### src/rtl/sam_pkg.sv
// sam_pkg: types and constants shared by the SAM transmitter and receiver.
package sam_pkg;

  localparam int SAM_KEY_W = 32;
  localparam int SAM_N_W   = 4;
  localparam int SAM_N_MAX = 5;

  typedef enum logic [2:0] {
    S_IDLE,
    S_CFG_N,
    S_CFG_KEY,
    S_CFG_MASK,
    S_DATA_WAIT,
    S_SYMBOL
  } sam_tx_state_t;

  // Key length L = 2^n. The result is 7 bits wide so that n=5 (L=32) fits.
  function automatic logic [6:0] sam_key_len(input logic [SAM_N_W-1:0] n);
    return 7'd1 << n;
  endfunction

endpackage

### src/rtl/sam_tx_if.sv
// sam_tx_if: configuration, plaintext handshake and serial line of sam_tx.
interface sam_tx_if;
  import sam_pkg::*;

  logic                 cfg_start;
  logic [SAM_N_W-1:0]   cfg_n;
  logic [SAM_KEY_W-1:0] cfg_key;
  logic [SAM_KEY_W-1:0] cfg_mask;
  logic                 data_valid;
  logic                 data_bit;
  logic                 data_ready;
  logic                 str;
  logic                 mode;
  logic                 busy;

  modport master (
    output cfg_start, cfg_n, cfg_key, cfg_mask, data_valid, data_bit,
    input  data_ready, str, mode, busy
  );

  modport slave (
    input  cfg_start, cfg_n, cfg_key, cfg_mask, data_valid, data_bit,
    output data_ready, str, mode, busy
  );
endinterface

### src/rtl/sam_symbol_gen.sv
// sam_symbol_gen: shapes one duty-cycle symbol of PERIOD clocks.
// c=1 -> high for PERIOD-1 cycles, c=0 -> high for the first cycle only;
// the last cycle is always low. 'last' flags cycle PERIOD-1.
module sam_symbol_gen #(
  parameter int PERIOD = 8
) (
  input  logic clk,
  input  logic reset,
  input  logic start,
  input  logic c,
  output logic line,
  output logic last
);

  logic [5:0] r_cnt;
  logic       r_c;
  logic       r_line;
  logic       r_last;

  // Down-counter runs PERIOD-1..0; line/last are precomputed for the next cycle.
  always_ff @(posedge clk or negedge reset) begin
    if (!reset) begin
      r_cnt  <= '0;
      r_c    <= 1'b0;
      r_line <= 1'b0;
      r_last <= 1'b0;
    end else if (start) begin
      r_cnt  <= 6'(PERIOD - 1);
      r_c    <= c;
      r_line <= 1'b1;
      r_last <= 1'b0;
    end else if (r_cnt != 6'd0) begin
      r_cnt  <= r_cnt - 6'd1;
      r_line <= r_c && (r_cnt != 6'd1);
      r_last <= (r_cnt == 6'd1);
    end else begin
      r_line <= 1'b0;
      r_last <= 1'b0;
    end
  end

  assign line = r_line;
  assign last = r_last;

endmodule

### src/rtl/sam_tx.sv
// sam_tx: SAM link transmitter. Sends the n/key/mask configuration frame,
// then one duty-cycle symbol per accepted plaintext bit.
// Optional macro SAM_TX_ENCRYPT_EN: when defined c = p ^ key[k], otherwise c = p
// (key still sent and k still advances, so timing does not change).
//
// state       | meaning
// ------------+------------------------------------------
// S_IDLE      | unconfigured, data ignored
// S_CFG_N     | sending n[3..0]
// S_CFG_KEY   | sending key[L-1..0]
// S_CFG_MASK  | sending mask[L-1..0]
// S_DATA_WAIT | configured, waiting for a plaintext bit
// S_SYMBOL    | sending one ciphertext symbol
module sam_tx
  import sam_pkg::*;
#(
  parameter int PERIOD = 8,
  parameter int N_MAX  = SAM_N_MAX
) (
  input  logic     clk,
  input  logic     reset,
  sam_tx_if.slave  bus
);

  sam_tx_state_t        r_state, w_state_nxt;
  logic [SAM_N_W-1:0]   r_n, w_n_clamp;
  logic [SAM_KEY_W-1:0] r_key, r_mask;
  logic [4:0]           r_cnt, r_k, w_cm1, w_lm1, w_lm1_new;
  logic [6:0]           w_len, w_len_new;
  logic                 r_cfg_str, r_mode, r_busy;
  logic                 w_cfg_go, w_hs, w_ready, w_c, w_line, w_last, w_cfg_nxt;

  assign w_n_clamp = (bus.cfg_n > 4'(N_MAX)) ? 4'(N_MAX) : bus.cfg_n;
  assign w_len     = sam_key_len(r_n);
  assign w_len_new = sam_key_len(w_n_clamp);
  assign w_lm1     = 5'(w_len - 7'd1);
  assign w_lm1_new = 5'(w_len_new - 7'd1);
  assign w_cm1     = r_cnt - 5'd1;

  // cfg_start only counts in IDLE/DATA_WAIT and beats a simultaneous data_valid.
  assign w_cfg_go = bus.cfg_start && (r_state == S_IDLE || r_state == S_DATA_WAIT);
  assign w_ready  = (r_state == S_DATA_WAIT) || (r_state == S_SYMBOL && w_last);
  assign w_hs     = bus.data_valid && w_ready && !w_cfg_go;

`ifdef SAM_TX_ENCRYPT_EN
  assign w_c = bus.data_bit ^ r_key[r_k];
`else
  assign w_c = bus.data_bit;
`endif

  // State register.
  always_ff @(posedge clk or negedge reset) begin
    if (!reset) r_state <= S_IDLE;
    else        r_state <= w_state_nxt;
  end

  // Next-state decode; r_cnt holds the index of the bit currently on the line.
  always_comb begin
    w_state_nxt = r_state;
    case (r_state)
      S_IDLE:      if (bus.cfg_start) w_state_nxt = S_CFG_N;
      S_CFG_N:     if (r_cnt == 5'd0) w_state_nxt = S_CFG_KEY;
      S_CFG_KEY:   if (r_cnt == 5'd0) w_state_nxt = S_CFG_MASK;
      S_CFG_MASK:  if (r_cnt == 5'd0) w_state_nxt = S_DATA_WAIT;
      S_DATA_WAIT: begin
        if (bus.cfg_start) w_state_nxt = S_CFG_N;
        else if (w_hs)     w_state_nxt = S_SYMBOL;
      end
      S_SYMBOL:    if (w_last && !w_hs) w_state_nxt = S_DATA_WAIT;
      default:     w_state_nxt = S_IDLE;
    endcase
  end

  assign w_cfg_nxt = (w_state_nxt == S_CFG_N) || (w_state_nxt == S_CFG_KEY) ||
                     (w_state_nxt == S_CFG_MASK);

  // Config latches, frame bit serializer, key index and registered mode/busy.
  always_ff @(posedge clk or negedge reset) begin
    if (!reset) begin
      r_n       <= '0;
      r_key     <= '0;
      r_mask    <= '0;
      r_cnt     <= '0;
      r_k       <= '0;
      r_cfg_str <= 1'b0;
      r_mode    <= 1'b0;
      r_busy    <= 1'b0;
    end else begin
      r_mode <= w_cfg_nxt;
      r_busy <= w_cfg_nxt || (w_state_nxt == S_SYMBOL);
      if (w_cfg_go) begin
        r_n       <= w_n_clamp;
        r_key     <= bus.cfg_key;
        r_mask    <= bus.cfg_mask;
        r_k       <= w_lm1_new;
        r_cnt     <= 5'd3;
        r_cfg_str <= w_n_clamp[3];
      end else begin
        if (w_hs) r_k <= (r_k == 5'd0) ? w_lm1 : r_k - 5'd1;
        case (r_state)
          S_CFG_N: begin
            if (r_cnt == 5'd0) begin
              r_cnt     <= w_lm1;
              r_cfg_str <= r_key[w_lm1];
            end else begin
              r_cnt     <= w_cm1;
              r_cfg_str <= r_n[w_cm1[1:0]];
            end
          end
          S_CFG_KEY: begin
            if (r_cnt == 5'd0) begin
              r_cnt     <= w_lm1;
              r_cfg_str <= r_mask[w_lm1];
            end else begin
              r_cnt     <= w_cm1;
              r_cfg_str <= r_key[w_cm1];
            end
          end
          S_CFG_MASK: begin
            if (r_cnt == 5'd0) begin
              r_cfg_str <= 1'b0;
            end else begin
              r_cnt     <= w_cm1;
              r_cfg_str <= r_mask[w_cm1];
            end
          end
          default: r_cfg_str <= 1'b0;
        endcase
      end
    end
  end

  sam_symbol_gen #(.PERIOD(PERIOD)) u_sym (
    .clk   (clk),
    .reset (reset),
    .start (w_hs),
    .c     (w_c),
    .line  (w_line),
    .last  (w_last)
  );

  // Both sources are registers and are never high at the same time.
  assign bus.str        = r_cfg_str | w_line;
  assign bus.mode       = r_mode;
  assign bus.busy       = r_busy;
  assign bus.data_ready = w_ready;

endmodule

### src/flat_wrapper.sv
// flat-port wrapper written by rule: the top's interface ports become plain ports
module sam_tx_flat import sam_pkg::*;
#(
  parameter int PERIOD = 8,
  parameter int N_MAX  = SAM_N_MAX
)
  (clk, reset, bus_cfg_start, bus_cfg_n, bus_cfg_key, bus_cfg_mask, bus_data_valid, bus_data_bit, bus_data_ready, bus_str, bus_mode, bus_busy);
  sam_tx_if bus_i ();
  input  logic clk;
  input  logic reset;
  input wire logic [$bits(bus_i.cfg_start)-1:0] bus_cfg_start;
  input wire logic [$bits(bus_i.cfg_n)-1:0] bus_cfg_n;
  input wire logic [$bits(bus_i.cfg_key)-1:0] bus_cfg_key;
  input wire logic [$bits(bus_i.cfg_mask)-1:0] bus_cfg_mask;
  input wire logic [$bits(bus_i.data_valid)-1:0] bus_data_valid;
  input wire logic [$bits(bus_i.data_bit)-1:0] bus_data_bit;
  output wire logic [$bits(bus_i.data_ready)-1:0] bus_data_ready;
  output wire logic [$bits(bus_i.str)-1:0] bus_str;
  output wire logic [$bits(bus_i.mode)-1:0] bus_mode;
  output wire logic [$bits(bus_i.busy)-1:0] bus_busy;
  assign bus_i.cfg_start = bus_cfg_start;
  assign bus_i.cfg_n = bus_cfg_n;
  assign bus_i.cfg_key = bus_cfg_key;
  assign bus_i.cfg_mask = bus_cfg_mask;
  assign bus_i.data_valid = bus_data_valid;
  assign bus_i.data_bit = bus_data_bit;
  assign bus_data_ready = bus_i.data_ready;
  assign bus_str = bus_i.str;
  assign bus_mode = bus_i.mode;
  assign bus_busy = bus_i.busy;
  sam_tx #(.PERIOD(PERIOD), .N_MAX(N_MAX)) u_core (.clk(clk), .reset(reset), .bus(bus_i));
endmodule
### config.mk
export PLATFORM = asap7
export DESIGN_NAME = sam_tx_flat
export DESIGN_NICKNAME = d
export VERILOG_FILES = /design/src/rtl/sam_pkg.sv /design/src/rtl/sam_tx_if.sv /design/src/rtl/sam_symbol_gen.sv /design/src/rtl/sam_tx.sv /design/src/flat_wrapper.sv
export SDC_FILE = /design/constraint.sdc
export NUM_CORES = 1
export LEC_CHECK = 0
export ABC_AREA = 1
export BUFFER_PORTS_ARGS = -buffer_cell BUFx2_ASAP7_75t_R
export CORE_ASPECT_RATIO = 1.75
export CORE_MARGIN = 1.2
export CORE_UTILIZATION = 30
export CORNER = WC
export DETAILED_ROUTE_END_ITERATION = 8
export HOLD_SLACK_MARGIN = 6.0
export SYNTH_ARGS = -nofsm -noshare
export SYNTH_HDL_FRONTEND = slang
export SYNTH_SLANG_ARGS = --single-unit
export TNS_END_PERCENT = 1
### constraint.sdc
# times in ps, capacitances in fF
create_clock -name clk -period 390 [get_ports clk]
set_input_delay 78 -clock clk [delete_from_list [all_inputs] [get_ports clk]]
set_output_delay 78 -clock clk [all_outputs]
set_load 2 [all_outputs]
* Word-level counts from Yosys, hierarchy flattened *
Cells that the tools add are included.

cells by class
  add/subtract/negate cells = 3
  $mul = 0
  divide/modulo/power cells = 0
  magnitude comparators = 4
  equality and inequality tests = 12
  shift-type cells = 1
  multiplexer cells = 34
  bitwise operators = 1
  reductions and logical operators = 20

operator list
  kind                                                                           number
  3-bit two-way mux                                                              7
  1-bit binary-select mux with 5-bit select                                      4
  3-bit case mux with 6 select lines                                             1
  5-bit two-way mux                                                              3
  1-bit two-way mux                                                              13
  3-bit by 2-bit equality test with 1-bit output (second input constant)         4
  5-bit by 6-bit less-than comparator with 1-bit output (second input constant)  2
  6-bit two-way mux                                                              2
  5-bit case mux with 2 select lines                                             1
  5-bit by 1-bit subtractor with 5-bit output (second input constant)            2
  3-bit equality test (second input constant)                                    3
  3-bit by 1-bit equality test with 1-bit output (second input constant)         2
  6-bit by 1-bit equality test with 1-bit output (second input constant)         1
  1-bit logical AND                                                              6
  6-bit by 1-bit != test with 1-bit output (second input constant)               1
  6-bit nonzero test                                                             1
  6-bit by 1-bit subtractor with 6-bit output (second input constant)            1
  5-bit logical NOT                                                              1
  1-bit logical OR                                                               5
  1-bit by 4-bit << shifter with 5-bit output (first input constant)             1
  4-bit by 3-bit > comparator with 1-bit output (second input constant)          1
  4-bit two-way mux                                                              1
  3-bit logical NOT                                                              1
  2-bit by 3-bit less-than comparator with 1-bit output (second input constant)  1
  other kinds (9)                                                                10

word-level totals
  flip-flop bits (word level) = 88
  bits in latches = 0
  RAM bits = 0
  ROM bits = 0
  bits of input ports = 73
  output and inout bits = 4
  memories kept = 0

* Logic depth before layout (Yosys ltp) *
Gate-level depths: netlist of run 1.

  word-level depth = 13
  gate-level depth with buffers = 11
  gate-level depth less buffers = 10

* Cells and area by module *
From an unflattened synthesis of run 1, not the netlist that was laid out.

unflattened totals
  cell total of the unflattened synthesis = 519
  area, all modules = 72.987 um^2

modules (own cells, without submodules)
  module          instances  cells each  area an instance (um^2)  seq. area each (um^2)
  sam_tx          1          472         65.902                   29.568
  sam_symbol_gen  1          47          7.086                    3.412

* Worst setup path before layout of run 1 *
OpenSTA, ideal clock, no wires.

  path kind = register to register
  start = register u_core.r_cnt[1]
  end = register u_core.r_cfg_str
  arrival = 395.4 ps
  required time = 351.7 ps
  path slack = -43.8 ps
  cell stages (with the launch flop) = 12
  path buffers = 2
  cells stage by stage = DFFASRHQNx1 > BUFx6f > BUFx6f > AOI21x1 > INVx1 > NAND2x1 > NOR2x1 > NAND2x1 > AOI21x1 > AOI21x1 > AOI21x1 > OAI21x1

between the ends
  word-level cells in the longest chain between the ends = 6

RTL lines
  what                                                               line                                         RTL
  start: declaration                                                 sam_tx.sv:28                                 logic [4:0] r_cnt, r_k, w_cm1, w_lm1, w_lm1_new;
  start signal: assignment                                           sam_tx.sv:103                                r_cnt <= w_lm1;
  start signal: assignment                                           sam_tx.sv:106                                r_cnt <= w_cm1;
  start signal: assignment                                           sam_tx.sv:112                                r_cnt <= w_lm1;
  5-bit by 1-bit subtractor with 5-bit output                        sam_tx.sv:38                                 assign w_cm1 = r_cnt - 5'd1;
  1-bit binary-select mux with 5-bit select (tied with other cells)  sam_tx.sv:124                                r_cfg_str <= r_mask[w_cm1];
  1-bit two-way mux, on equally long branches                        sam_tx.sv:124, sam_tx.sv:107, sam_tx.sv:116
  1-bit two-way mux, on equally long branches                        sam_tx.sv:120, sam_tx.sv:102, sam_tx.sv:111
  1-bit case mux with 3 select lines *                               sam_tx.sv:100                                case (r_state)
  1-bit two-way mux *                                                sam_tx.sv:91                                 if (w_cfg_go) begin
  end signal: assignment                                             sam_tx.sv:97                                 r_cfg_str <= w_n_clamp[3];
  end signal: assignment                                             sam_tx.sv:104                                r_cfg_str <= r_key[w_lm1];
  end signal: assignment                                             sam_tx.sv:124
  end: declaration                                                   sam_tx.sv:30                                 logic r_cfg_str, r_mode, r_busy;

Mark *: on every way between the ends. The rest lies on a longest branch, timed or not. The select of a mux whose other input is x is not followed.
A chain may end at the register's enable or synchronous reset.

* Worst setup path after layout of run 1 *
  start = register u_core.r_cnt[0]
  end = register u_core.r_cfg_str

Same word-level chain as after synthesis.

==> results of run 1 <==
==> kinds of logic after synthesis <==
group | Yosys count | share of synthesized area (%)
buffers and inverters | 70 | 6.06
other | 1 | 0.0604
flip-flops | 87 | 45.6
AO/OA/AOI/OAI | 166 | 24.1
AND/OR/NAND/NOR | 177 | 23.1
XOR/XNOR | 5 | 1.11
==> sequential cells by signal (all words and copies together), names as in the netlist, 3 cells and up <==
name	flops
u_core.r_cnt	5
u_core.r_key	32
u_core.r_mask	32
u_core.r_n	3
u_core.r_state	3
u_core.u_sym.r_cnt	6
==> worst paths after layout <==
path	to	slack (ps)	cells past startpoint
max in group asynchronous	u_core.u_sym.line	241	3
worst max-delay path	u_core.r_cfg_str	-39	11
worst max register to register	u_core.r_cfg_str	-39	11
worst min register to register	u_core.u_sym.r_cnt[5]	84	1
worst min-delay path	u_core.r_n[2]	19	3
min in group asynchronous	u_core.r_key[24]	24	2
==> per-layer routing <==
| metal | share of wire [%] | vias up | track usage, % |
|---|---|---|---|
| M7 | 0 | - | 0 |
| M6 | 0 | 0 | 0 |
| M5 | 5.0 | 0 | 2.86 |
| M4 | 5.5 | 61 | 1.76 |
| M3 | 55 | 213 | 14.2 |
| M2 | 34 | 3007 | 12.7 |
| M1 | - | 2139 | - |
==> synth_stat cells (8+ instances only) <==
master	count
NAND2x1	30
NOR2x1	107
AO21x1	82
AND3x1	8
AOI22x1	8
BUFx2	23
AOI21x1	32
OAI21x1	29
AND2x2	9
INVx1	35
DFFASRHQNx1	87
==> through the flow <==
step | area (um^2) | power [uW] | hold WS [ps] | setup slack (ps)
2_1_floorplan | 76.3 | 177 | 49.8 | -36.0
3_3_place_gp | 89.6 | 193 | 82.0 | -41.1
3_5_place_dp | 89.6 | 193 | 83.3 | -43.7
4_1_cts | 95.8 | 323 | 6.00 | -39.5
5_1_grt | 97.4 | 332 | 10.6 | -53.9
6_report | 97.4 | 321 | 19.1 | -39.4
==> layout make-up <==
| cell class | instances | share of cell area [%] |
|---|---|---|
| clock buffers | 13 | 1.59 |
| clock inverters | 2 | 0.165 |
| inverters | 41 | 1.98 |
| multi-input cells | 348 | 36.5 |
| flip-flops and latches | 87 | 33.9 |
| well taps | 150 | 4.49 |
| tie cells | 87 | 3.91 |
| repair buffers | 213 | 17.5 |
==> power groups by stage <==
stage | Sequential, uW | Combinational, uW | Clock, uW
3_3_place_gp | 172 | 21.2 | 0
3_5_place_dp | 172 | 21.2 | 0
6_report | 167 | 30.0 | 125
5_1_grt | 166 | 32.1 | 134
4_1_cts | 167 | 29.1 | 128
2_1_floorplan | 172 | 5.41 | 0
==> critical path, cell delays in order (launching register included) <==
cell and delay, ps:
DFFASRHQNx1 114, BUFx3 51, BUFx6f 30, NOR2x2 17, BUFx6f 37, NAND2x2 19, OAI21x1 22, NAND2x1 22
NAND3x1 19, AOI21x1 25, NOR3x1 28, OAI21x1 20
==> layout by cell type (no fill, tap or decap), drive strengths merged, types with 3 or more instances in the layout <==
| master | count |
|---|---|
| NOR2 | 109 |
| NAND3 | 7 |
| TIEHI | 87 |
| NOR3 | 6 |
| DFFASRHQN | 87 |
| OA21 | 3 |
| AOI21 | 32 |
| INV | 43 |
| BUF | 226 |
| AND2 | 9 |
| OAI22 | 5 |
| OAI21 | 29 |
| AO21 | 83 |
| NAND2 | 30 |
| AND3 | 8 |
| AOI22 | 8 |
| OR3 | 6 |
| XNOR2 | 3 |
| OA211 | 3 |
==> repair_timing <==
item | CTS | global route
resized for setup | 5 | 17
setup buffers | 2 | 4
endpoints found under the hold margin | 83 | 9
hold buffers | 59 | 9
gates cloned | 0 | 0
pin swaps | 7 | 10
setup endpoints to repair | 10 | 52
==> reports/qor.yml, run 1 <==
status: "finished, violations left"
violations: "negative setup slack"
power_leakage_uw: 1.22
critPathLaunch: "u_core.r_cnt[0]"
power_density_nw_per_um2: 3300
startpoint_type: "flip-flop"
instances_no_fill: 941
initial_utilization_pct: 30.6
tns_ps: -60.0
wl_m2_um: 575
grt_pass1_vias: 5152
syn_inst: 506
grt.overflow.total: 0
num-nets-final: 860
clk_pin_slew_worst_paths_ps: 40
fin_crit_sh_pct: 110
max_slew_margin_pct: 50.6
hp-start: "bus_cfg_n[2]"
drc: 0
clock_sinks: 87
seq_power_share_pct: 51.9
p_switching_uw: 80.6
hpwl_mm: 1.33
setup_viol: 2
arrival_ps: 504
cts-root-buf: "BUFx4"
diodes: 0
dp.cells: 852
seqCellArea_um2: 33.0
netlist_area_um2: 72.4
fin_util_pct: 41.2
rsz0062_at_grt: "yes"
antenna_left: 0
grt_pass1_wl_mm: 2.60
grtUsageTotal_pct: 6.48
drive_above_1_share_pct: 34.1
ys.flop_type: "DFFASRHQNx1"
dieArea_um2: 324
core-area_um2: 236
cp.required_ps: 464
clk_latency_ps: 97
area_growth_pct: 34.6
ys_ff_latch: 87
min_period_ps: 429
post_drt_wl_per_cell_um: 1.78
vias_per_cell: 5.76
die_w_um: 14.1
fmax_mhz: 2330
die_h_um: 22.9
first_pass_iters: 3
maxSlewViolCount: 0
cts_buffer_depth: 2
fill_cells: 1239
grt_max_degree: 40
wl_m4_um: 93
swShare_pct: 25.1
routed_wl_mm: 1.68
peakVddDrop_uv: 1550
fin_skew_ps: 7.36
io_pins: 77
yosys-top-cells-area: "DFFASRHQNx1 (46%), NOR2x1 (13%), AO21x1 (9.9%), AOI21x1 (5.2%), OAI21x1 (4.7%)"
combPwrFrac_pct: 9.4
htree_num_levels: 3
rows: 75
critPathMaxFanout: 7
regToRegStartpoint: "u_core.r_cnt[0]"
power.share.clock_pct: 38.8
setup_slack_ps: -39.4
yosysTopAreaCellShare_pct: 45.6
cts_tree: "built"
gp_congestion: 0.594
synth-warning-count: 1
num_vias: 5420
io_buffers: 76
cp-end-kind: "flip-flop"
async_flop_share_pct: 100
worstSetupPathType: "flip-flop to flip-flop"
multi_input_area_um2: 35.5
maxCapViolations: 0
worst_pin_slew_ps: 158
final_hold_viol_count: 0
numCtsBuffers: 9
dr_wl_m3_um: 924
synthDistinctLibCells: 31
yosysTopAreaCell: "DFFASRHQNx1"
seq_area_frac_synth_pct: 45.6
p_int_uw: 239
hold_path.class: "input pin to flip-flop"
synth.avg_cell_area_um2: 0.143
drt_iter0_drc: 117
Note: power is estimated with default switching activity, not from simulation.
==> run 2, diff against run 1 <==
--- a/config.mk
+++ b/config.mk
@@ -8,10 +8,11 @@
 export ABC_AREA = 1
 export BUFFER_PORTS_ARGS = -buffer_cell BUFx2_ASAP7_75t_R
 export CORE_ASPECT_RATIO = 1.75
-export CORE_MARGIN = 1.2
+export CORE_MARGIN = 2
 export CORE_UTILIZATION = 30
 export CORNER = WC
 export DETAILED_ROUTE_END_ITERATION = 8
+export GPL_ROUTABILITY_DRIVEN = 0
 export HOLD_SLACK_MARGIN = 6.0
 export SYNTH_ARGS = -nofsm -noshare
 export SYNTH_HDL_FRONTEND = slang
==> run 2 against run 1 <==
The flow still finishes with violations (negative setup slack). Global-route usage fell by 1.0 points. Worst setup slack gained 9.6 ps. Die area is 19% higher. Clock-buffer cell count up 1. Total power fell by 0.87%. Cell count grew 0.43%. Sequential cell count stayed put. Final area about the same. Clock skew is essentially flat. Worst hold slack worse by 4.0 ps. Critical endpoint unchanged.
==> reports/qor.yml, run 2 (synthesized netlist as in run 1, its figures left out) <==
antenna_left: 0
rows: 75
min_period_ps: 420
clk_latency_ps: 97
num-nets-final: 863
critPathMaxFanout: 5
htree_num_levels: 3
worst_pin_slew_ps: 130
max_slew_margin_pct: 59.2
worstSetupPathType: "flip-flop to flip-flop"
drive_above_1_share_pct: 34.2
cts_tree: "built"
drt_iter0_drc: 166
hpwl_mm: 1.39
path_buf_inv: 3
grt.overflow.total: 0
clock_sinks: 87
fmax_mhz: 2380
dp.cells: 856
crit_top_cell: "AOI21x1"
dieArea_um2: 386
cp_slowest_cell: "DFFASRHQNx1"
cp.required_ps: 459
cts_buffer_depth: 2
routed_wl_mm: 1.72
final_hold_viol_count: 0
cp_slowest_stage_delay_ps: 107
cts-root-buf: "BUFx4"
instances_no_fill: 945
reg2reg_depth: 10
clk_pin_slew_worst_paths_ps: 40
fin_skew_ps: 7.38
startpoint_type: "flip-flop"
maxCapViolations: 0
cp_top_family: "buffers and inverters"
diodes: 0
cp.depth: 10
fin_crit_sh_pct: 108
hp-start: "bus_cfg_n[0]"
violations: "negative setup slack"
maxSlewViolCount: 0
fill_cells: 1253
cp-end-kind: "flip-flop"
first_pass_iters: 3
critPathLaunch: "u_core.r_cnt[0]"
die_w_um: 15.7
numCtsBuffers: 9
initial_utilization_pct: 30.6
final_cell_mix: "BUFx2 (187), NOR2x1 (107), DFFASRHQNx1 (87), TIEHIx1 (87), AO21x1 (82)"
rsz0062_at_grt: "yes"
final_common_cell: "BUFx2"
grt_pass1_wl_mm: 2.66
regToRegStartpoint: "u_core.r_cnt[0]"
io_buffers: 76
crit_path_cell_trace: "BUFx3 -> NAND3x2 -> BUFx6f -> XOR2x2 -> BUFx6f -> AOI21x1 -> AOI21x1 -> AOI21x1 -> AOI21x1 -> OAI21x1"
vias_per_cell: 5.66
core-area_um2: 236
grt_max_degree: 35
whs_path_depth: 3
rr_endpoint: "u_core.r_cfg_str"
reg2reg_setup_slack_ps: -30
place_ws_ps: -48.7
setup.worst_path.end: "u_core.r_cfg_str"
peakVddDrop_uv: 1070
grtUsageTotal_pct: 5.47
arrival_ps: 488
hold_path.class: "input pin to flip-flop"
setup_viol: 6
io_pins: 77
layout_top_registers: "u_core.r_key (32), u_core.r_mask (32), u_core.u_sym.r_cnt (6)"
die_h_um: 24.5
grt_pass1_vias: 5112
setup_slack_ps: -29.8
power_leakage_uw: 1.22
power_density_nw_per_um2: 3270
multi_input_area_um2: 35.3
drc: 0
post_drt_wl_per_cell_um: 1.82
status: "finished, violations left"
num_vias: 5347
area_growth_pct: 34.4
seqCellArea_um2: 33.0
## run 2: changes by cell type in the layout (fill, tap and decap cells not counted)
cell	delta
BUFx6f	+2
BUFx10	-1
BUFx8	-1
NAND2x1	+3
NAND2x2	-3
BUFx4f	-1
AND3x2	-1
AND3x1	+1
INVx2	+2
BUFx2	+11
BUFx3	-6
INVx1	-2
## run 2: worst min-delay path by stage
| stage | to | slack, ps |
|---|---|---|
| 4_1_cts | u_core.r_mask[18] | 6 |
| 5_1_grt | u_core.r_n[0] | 9 |
| 3_5_place_dp | u_core.u_sym.r_cnt[5] | 83 |
| 3_3_place_gp | u_core.u_sym.r_cnt[5] | 82 |
| 2_1_floorplan | u_core.bus.busy | 50 |
| 6_report | u_core.r_n[0] | 15 |
## run 2: timing repair
item,4_1_cts,5_1_grt
pin swaps,2,4
hold endpoints to repair,86,11
resized for setup,9,7
setup buffers,1,5
endpoints found under the setup margin,10,8
hold buffers,56,11
## run 2: layout make-up
class                           instances  area share, %
Timing Repair Buffer                  216           17.6
Clock inverter                          2          0.165
Tap cell                              150           4.50
Inverter                               41           2.01
Multi-Input combinational cell        348           36.3
Sequential cell                        87           33.9
Tie cell                               87           3.91
Clock buffer                           14           1.56
## run 2: tightest hold or removal path, cell delays in order
cell and delay (ps):
BUFx2 23, AOI211x1 19, OAI21x1 16
## run 2: power breakdown
| group | total [uW] | leakage [uW] | internal, uW | switching, uW |
|---|---|---|---|---|
| Clock | 122 | 0.0277 | 55.2 | 66.9 |
| Sequential | 167 | 0.251 | 166 | 0 |
| Combinational | 29.7 | 0.945 | 14.8 | 14.0 |
| Total | 318 | 1.22 | 236 | 80.9 |
## run 2: layer usage
layer	wire, um	global-route usage (%)
M5	83	2.24
M3	947	12.5
M6	0	0
M4	84	1.45
M7	0	0
M2	601	10.1
## run 2: stage by stage
stage                     cell area (um^2)  hold slack (ps)  power (uW)  utilization, %  setup TNS, ps
after floorplan                       76.3             49.8         177               -           -225
after global placement                89.7             81.8         193            38.0          -85.1
after detailed placement              89.7             83.5         193            38.0           -105
after CTS                             95.8             6.06         320            40.6          -68.9
after global routing                  97.3             8.86         330            41.2           -151
final                                 97.3             15.1         318            41.2          -70.5
==> run 3, diff against run 2 <==
--- a/config.mk
+++ b/config.mk
@@ -14,7 +14,10 @@
 export DETAILED_ROUTE_END_ITERATION = 8
 export GPL_ROUTABILITY_DRIVEN = 0
 export HOLD_SLACK_MARGIN = 6.0
+export SKIP_CTS_REPAIR_TIMING = 1
 export SYNTH_ARGS = -nofsm -noshare
 export SYNTH_HDL_FRONTEND = slang
+export SYNTH_HIERARCHICAL = 1
+export SYNTH_MINIMUM_KEEP_SIZE = 0
 export SYNTH_SLANG_ARGS = --single-unit
 export TNS_END_PERCENT = 1
==> run 3 against run 2 <==
The run still ends with negative setup slack unresolved. Critical path depth shrank 3. Global-route usage rose by 0.050 points. Clock skew is 0.26 ps lower. Worst hold slack got worse by 0.82 ps. Cell count up 0.11%. Register-to-register slack about the same. Non-clock buffer count fell by 13. Critical endpoint is now bus_data_ready. Largest cell class unchanged. Largest power group is now combinational logic. Highest routed layer unchanged.
==> reports/qor.yml, run 3 <==
status: "finished, violations left"
violations: "negative setup slack"
tns_ps: -277
placed_area_um2: 91.3
drive_above_1_share_pct: 33.5
netlist_area_um2: 73.0
first_pass_iters: 4
instances_no_fill: 946
drc: 0
final_area_um2: 97.8
syn_inst: 519
area_growth_pct: 34.0
synth_xor_area_share_pct: 0.659
maxSlewViolCount: 0
antenna_left: 0
cp_slowest_cell: "DFFASRHQNx1"
grt_max_degree: 36
worst_pin_slew_ps: 104
hpwl_mm: 1.44
synth.avg_cell_area_um2: 0.141
synth_compound_area_share_pct: 23.7
reg2reg_depth: 10
routed_wl_mm: 1.76
power_density_nw_per_um2: 13100
setup_viol: 25
initial_utilization_pct: 30.8
rsz0062_at_grt: "yes"
dp.cells: 877
htree_num_levels: 3
yosysTopAreaCell: "DFFASRHQNx1"
grt_pass1_wl_mm: 2.67
grt.overflow.total: 0
maxCapViolations: 0
cp.required_ps: 312
synthDistinctLibCells: 30
peakVddDrop_uv: 2730
rows: 75
fin_crit_sh_pct: 116
clock_sinks: 87
grtUsageTotal_pct: 5.52
cp-end-kind: "output pin"
dieArea_um2: 389
final_hold_viol_count: 0
cts_tree: "built"
core-area_um2: 237
layout_top_registers: "u_core/r_key (32), u_core/r_mask (32), u_core/u_sym/r_cnt (6)"
cp.depth: 7
diodes: 0
cp_slowest_stage_delay_ps: 101
ys.flop_type: "DFFASRHQNx1"
critPathMaxFanout: 3
clk_pin_slew_worst_paths_ps: 37
path_buf_inv: 5
post_drt_wl_per_cell_um: 1.86
max_slew_margin_pct: 67.4
numCtsBuffers: 9
fmax_mhz: 2210
synth_comb_area_leader: "simple AND/OR/NAND/NOR gates"
io_buffers: 76
async_flop_share_pct: 100
clk_latency_ps: 96
io_pins: 77
die_w_um: 15.8
min_period_ps: 452
seq_area_frac_synth_pct: 45.2
grt_pass1_vias: 4945
yosysTopAreaCellShare_pct: 45.2
cts_buffer_depth: 2
fin_skew_ps: 7.12
num_vias: 5336
hold_path.class: "input pin to asynchronous set/reset pin"
ys_ff_latch: 87
yosys-top-cells-area: "DFFASRHQNx1 (45%), NOR2x1 (10%), AO21x1 (9.6%), AOI21x1 (4.8%), NAND2x1 (4.0%)"
crit_path_cell_trace: "BUFx3 -> INVx2 -> BUFx6f -> NOR2x2 -> OA21x2 -> BUFx3 -> BUFx6f"
setup_slack_ps: -62.3
total_power_uw: 1280
synth-warning-count: 34
synth_common_cells: "DFFASRHQNx1 (87), NOR2x1 (87), AO21x1 (80)"
place_ws_ps: -28.8
power_leakage_uw: 0.944
die_h_um: 24.6
synthAdderAreaFrac_pct: 0
vias_per_cell: 5.64
final_common_cell: "BUFx2"
startpoint_type: "flip-flop"
arrival_ps: 374
worstSetupPathType: "flip-flop to output pin"
yosys.area_share.simple_pct: 23.8
drt_iter0_drc: 98
num-nets-final: 865
cts-root-buf: "BUFx4"
final_cell_mix: "BUFx2 (170), DFFASRHQNx1 (87), TIEHIx1 (87)"
cp_top_family: "buffers and inverters"
run 3: cells by family after synthesis:
family | after synthesis
AO/OA/AOI/OAI | 164
other | 2
flip-flops | 87
AND/OR/NAND/NOR | 180
buffers and inverters | 83
XOR/XNOR | 3
run 3: layer usage:
layer	track usage, %	vias to the layer above	wire length, um
M7	0	-	0
M5	2.08	0	62
M4	2.66	43	133
M2	10.3	2930	614
M1	-	2160	-
M3	11.8	203	953
M6	0	0	0
run 3: metrics by stage:
| stage | util (%) | hold slack [ps] |
|---|---|---|
| after floorplan | - | 49.8 |
| after global placement | 38.5 | 92.0 |
| after detailed placement | 38.5 | 94.7 |
| after CTS | 39.1 | -11.8 |
| after global routing | 41.2 | 9.53 |
| final | 41.2 | 14.3 |
run 3: where the power goes:
part,total (uW),internal (uW),switching [uW]
combinational,734,341,392
clock,120,53.5,66.5
sequential,423,341,81.4
total,1280,736,540
run 3: worst paths after layout:
kind / to / startpoint / slack (ps)
worst max register to register: u_core/r_cfg_str / u_core/r_cnt[0] / -29
min in group clk: u_core/r_mask[26] / bus_cfg_mask[26] / 27
worst max-delay path: bus_data_ready / u_core/r_state[1] / -62
max in group asynchronous: u_core/u_sym/last / reset / 259
worst min-delay path: u_core/r_key[20] / reset / 14
worst min register to register: u_core/u_sym/r_cnt[5] / u_core/u_sym/r_cnt[5] / 93
run 3: final cells by class:
cell class              instances  area, um^2
flip-flops and latches         87        33.0
clock inverters                 2       0.175
well taps                     150        4.37
multi-input cells             347        35.3
tie cells                      87        3.81
repair buffers                203        16.8
fillers                      1256         140
inverters                      57        2.83
clock buffers                  13        1.44
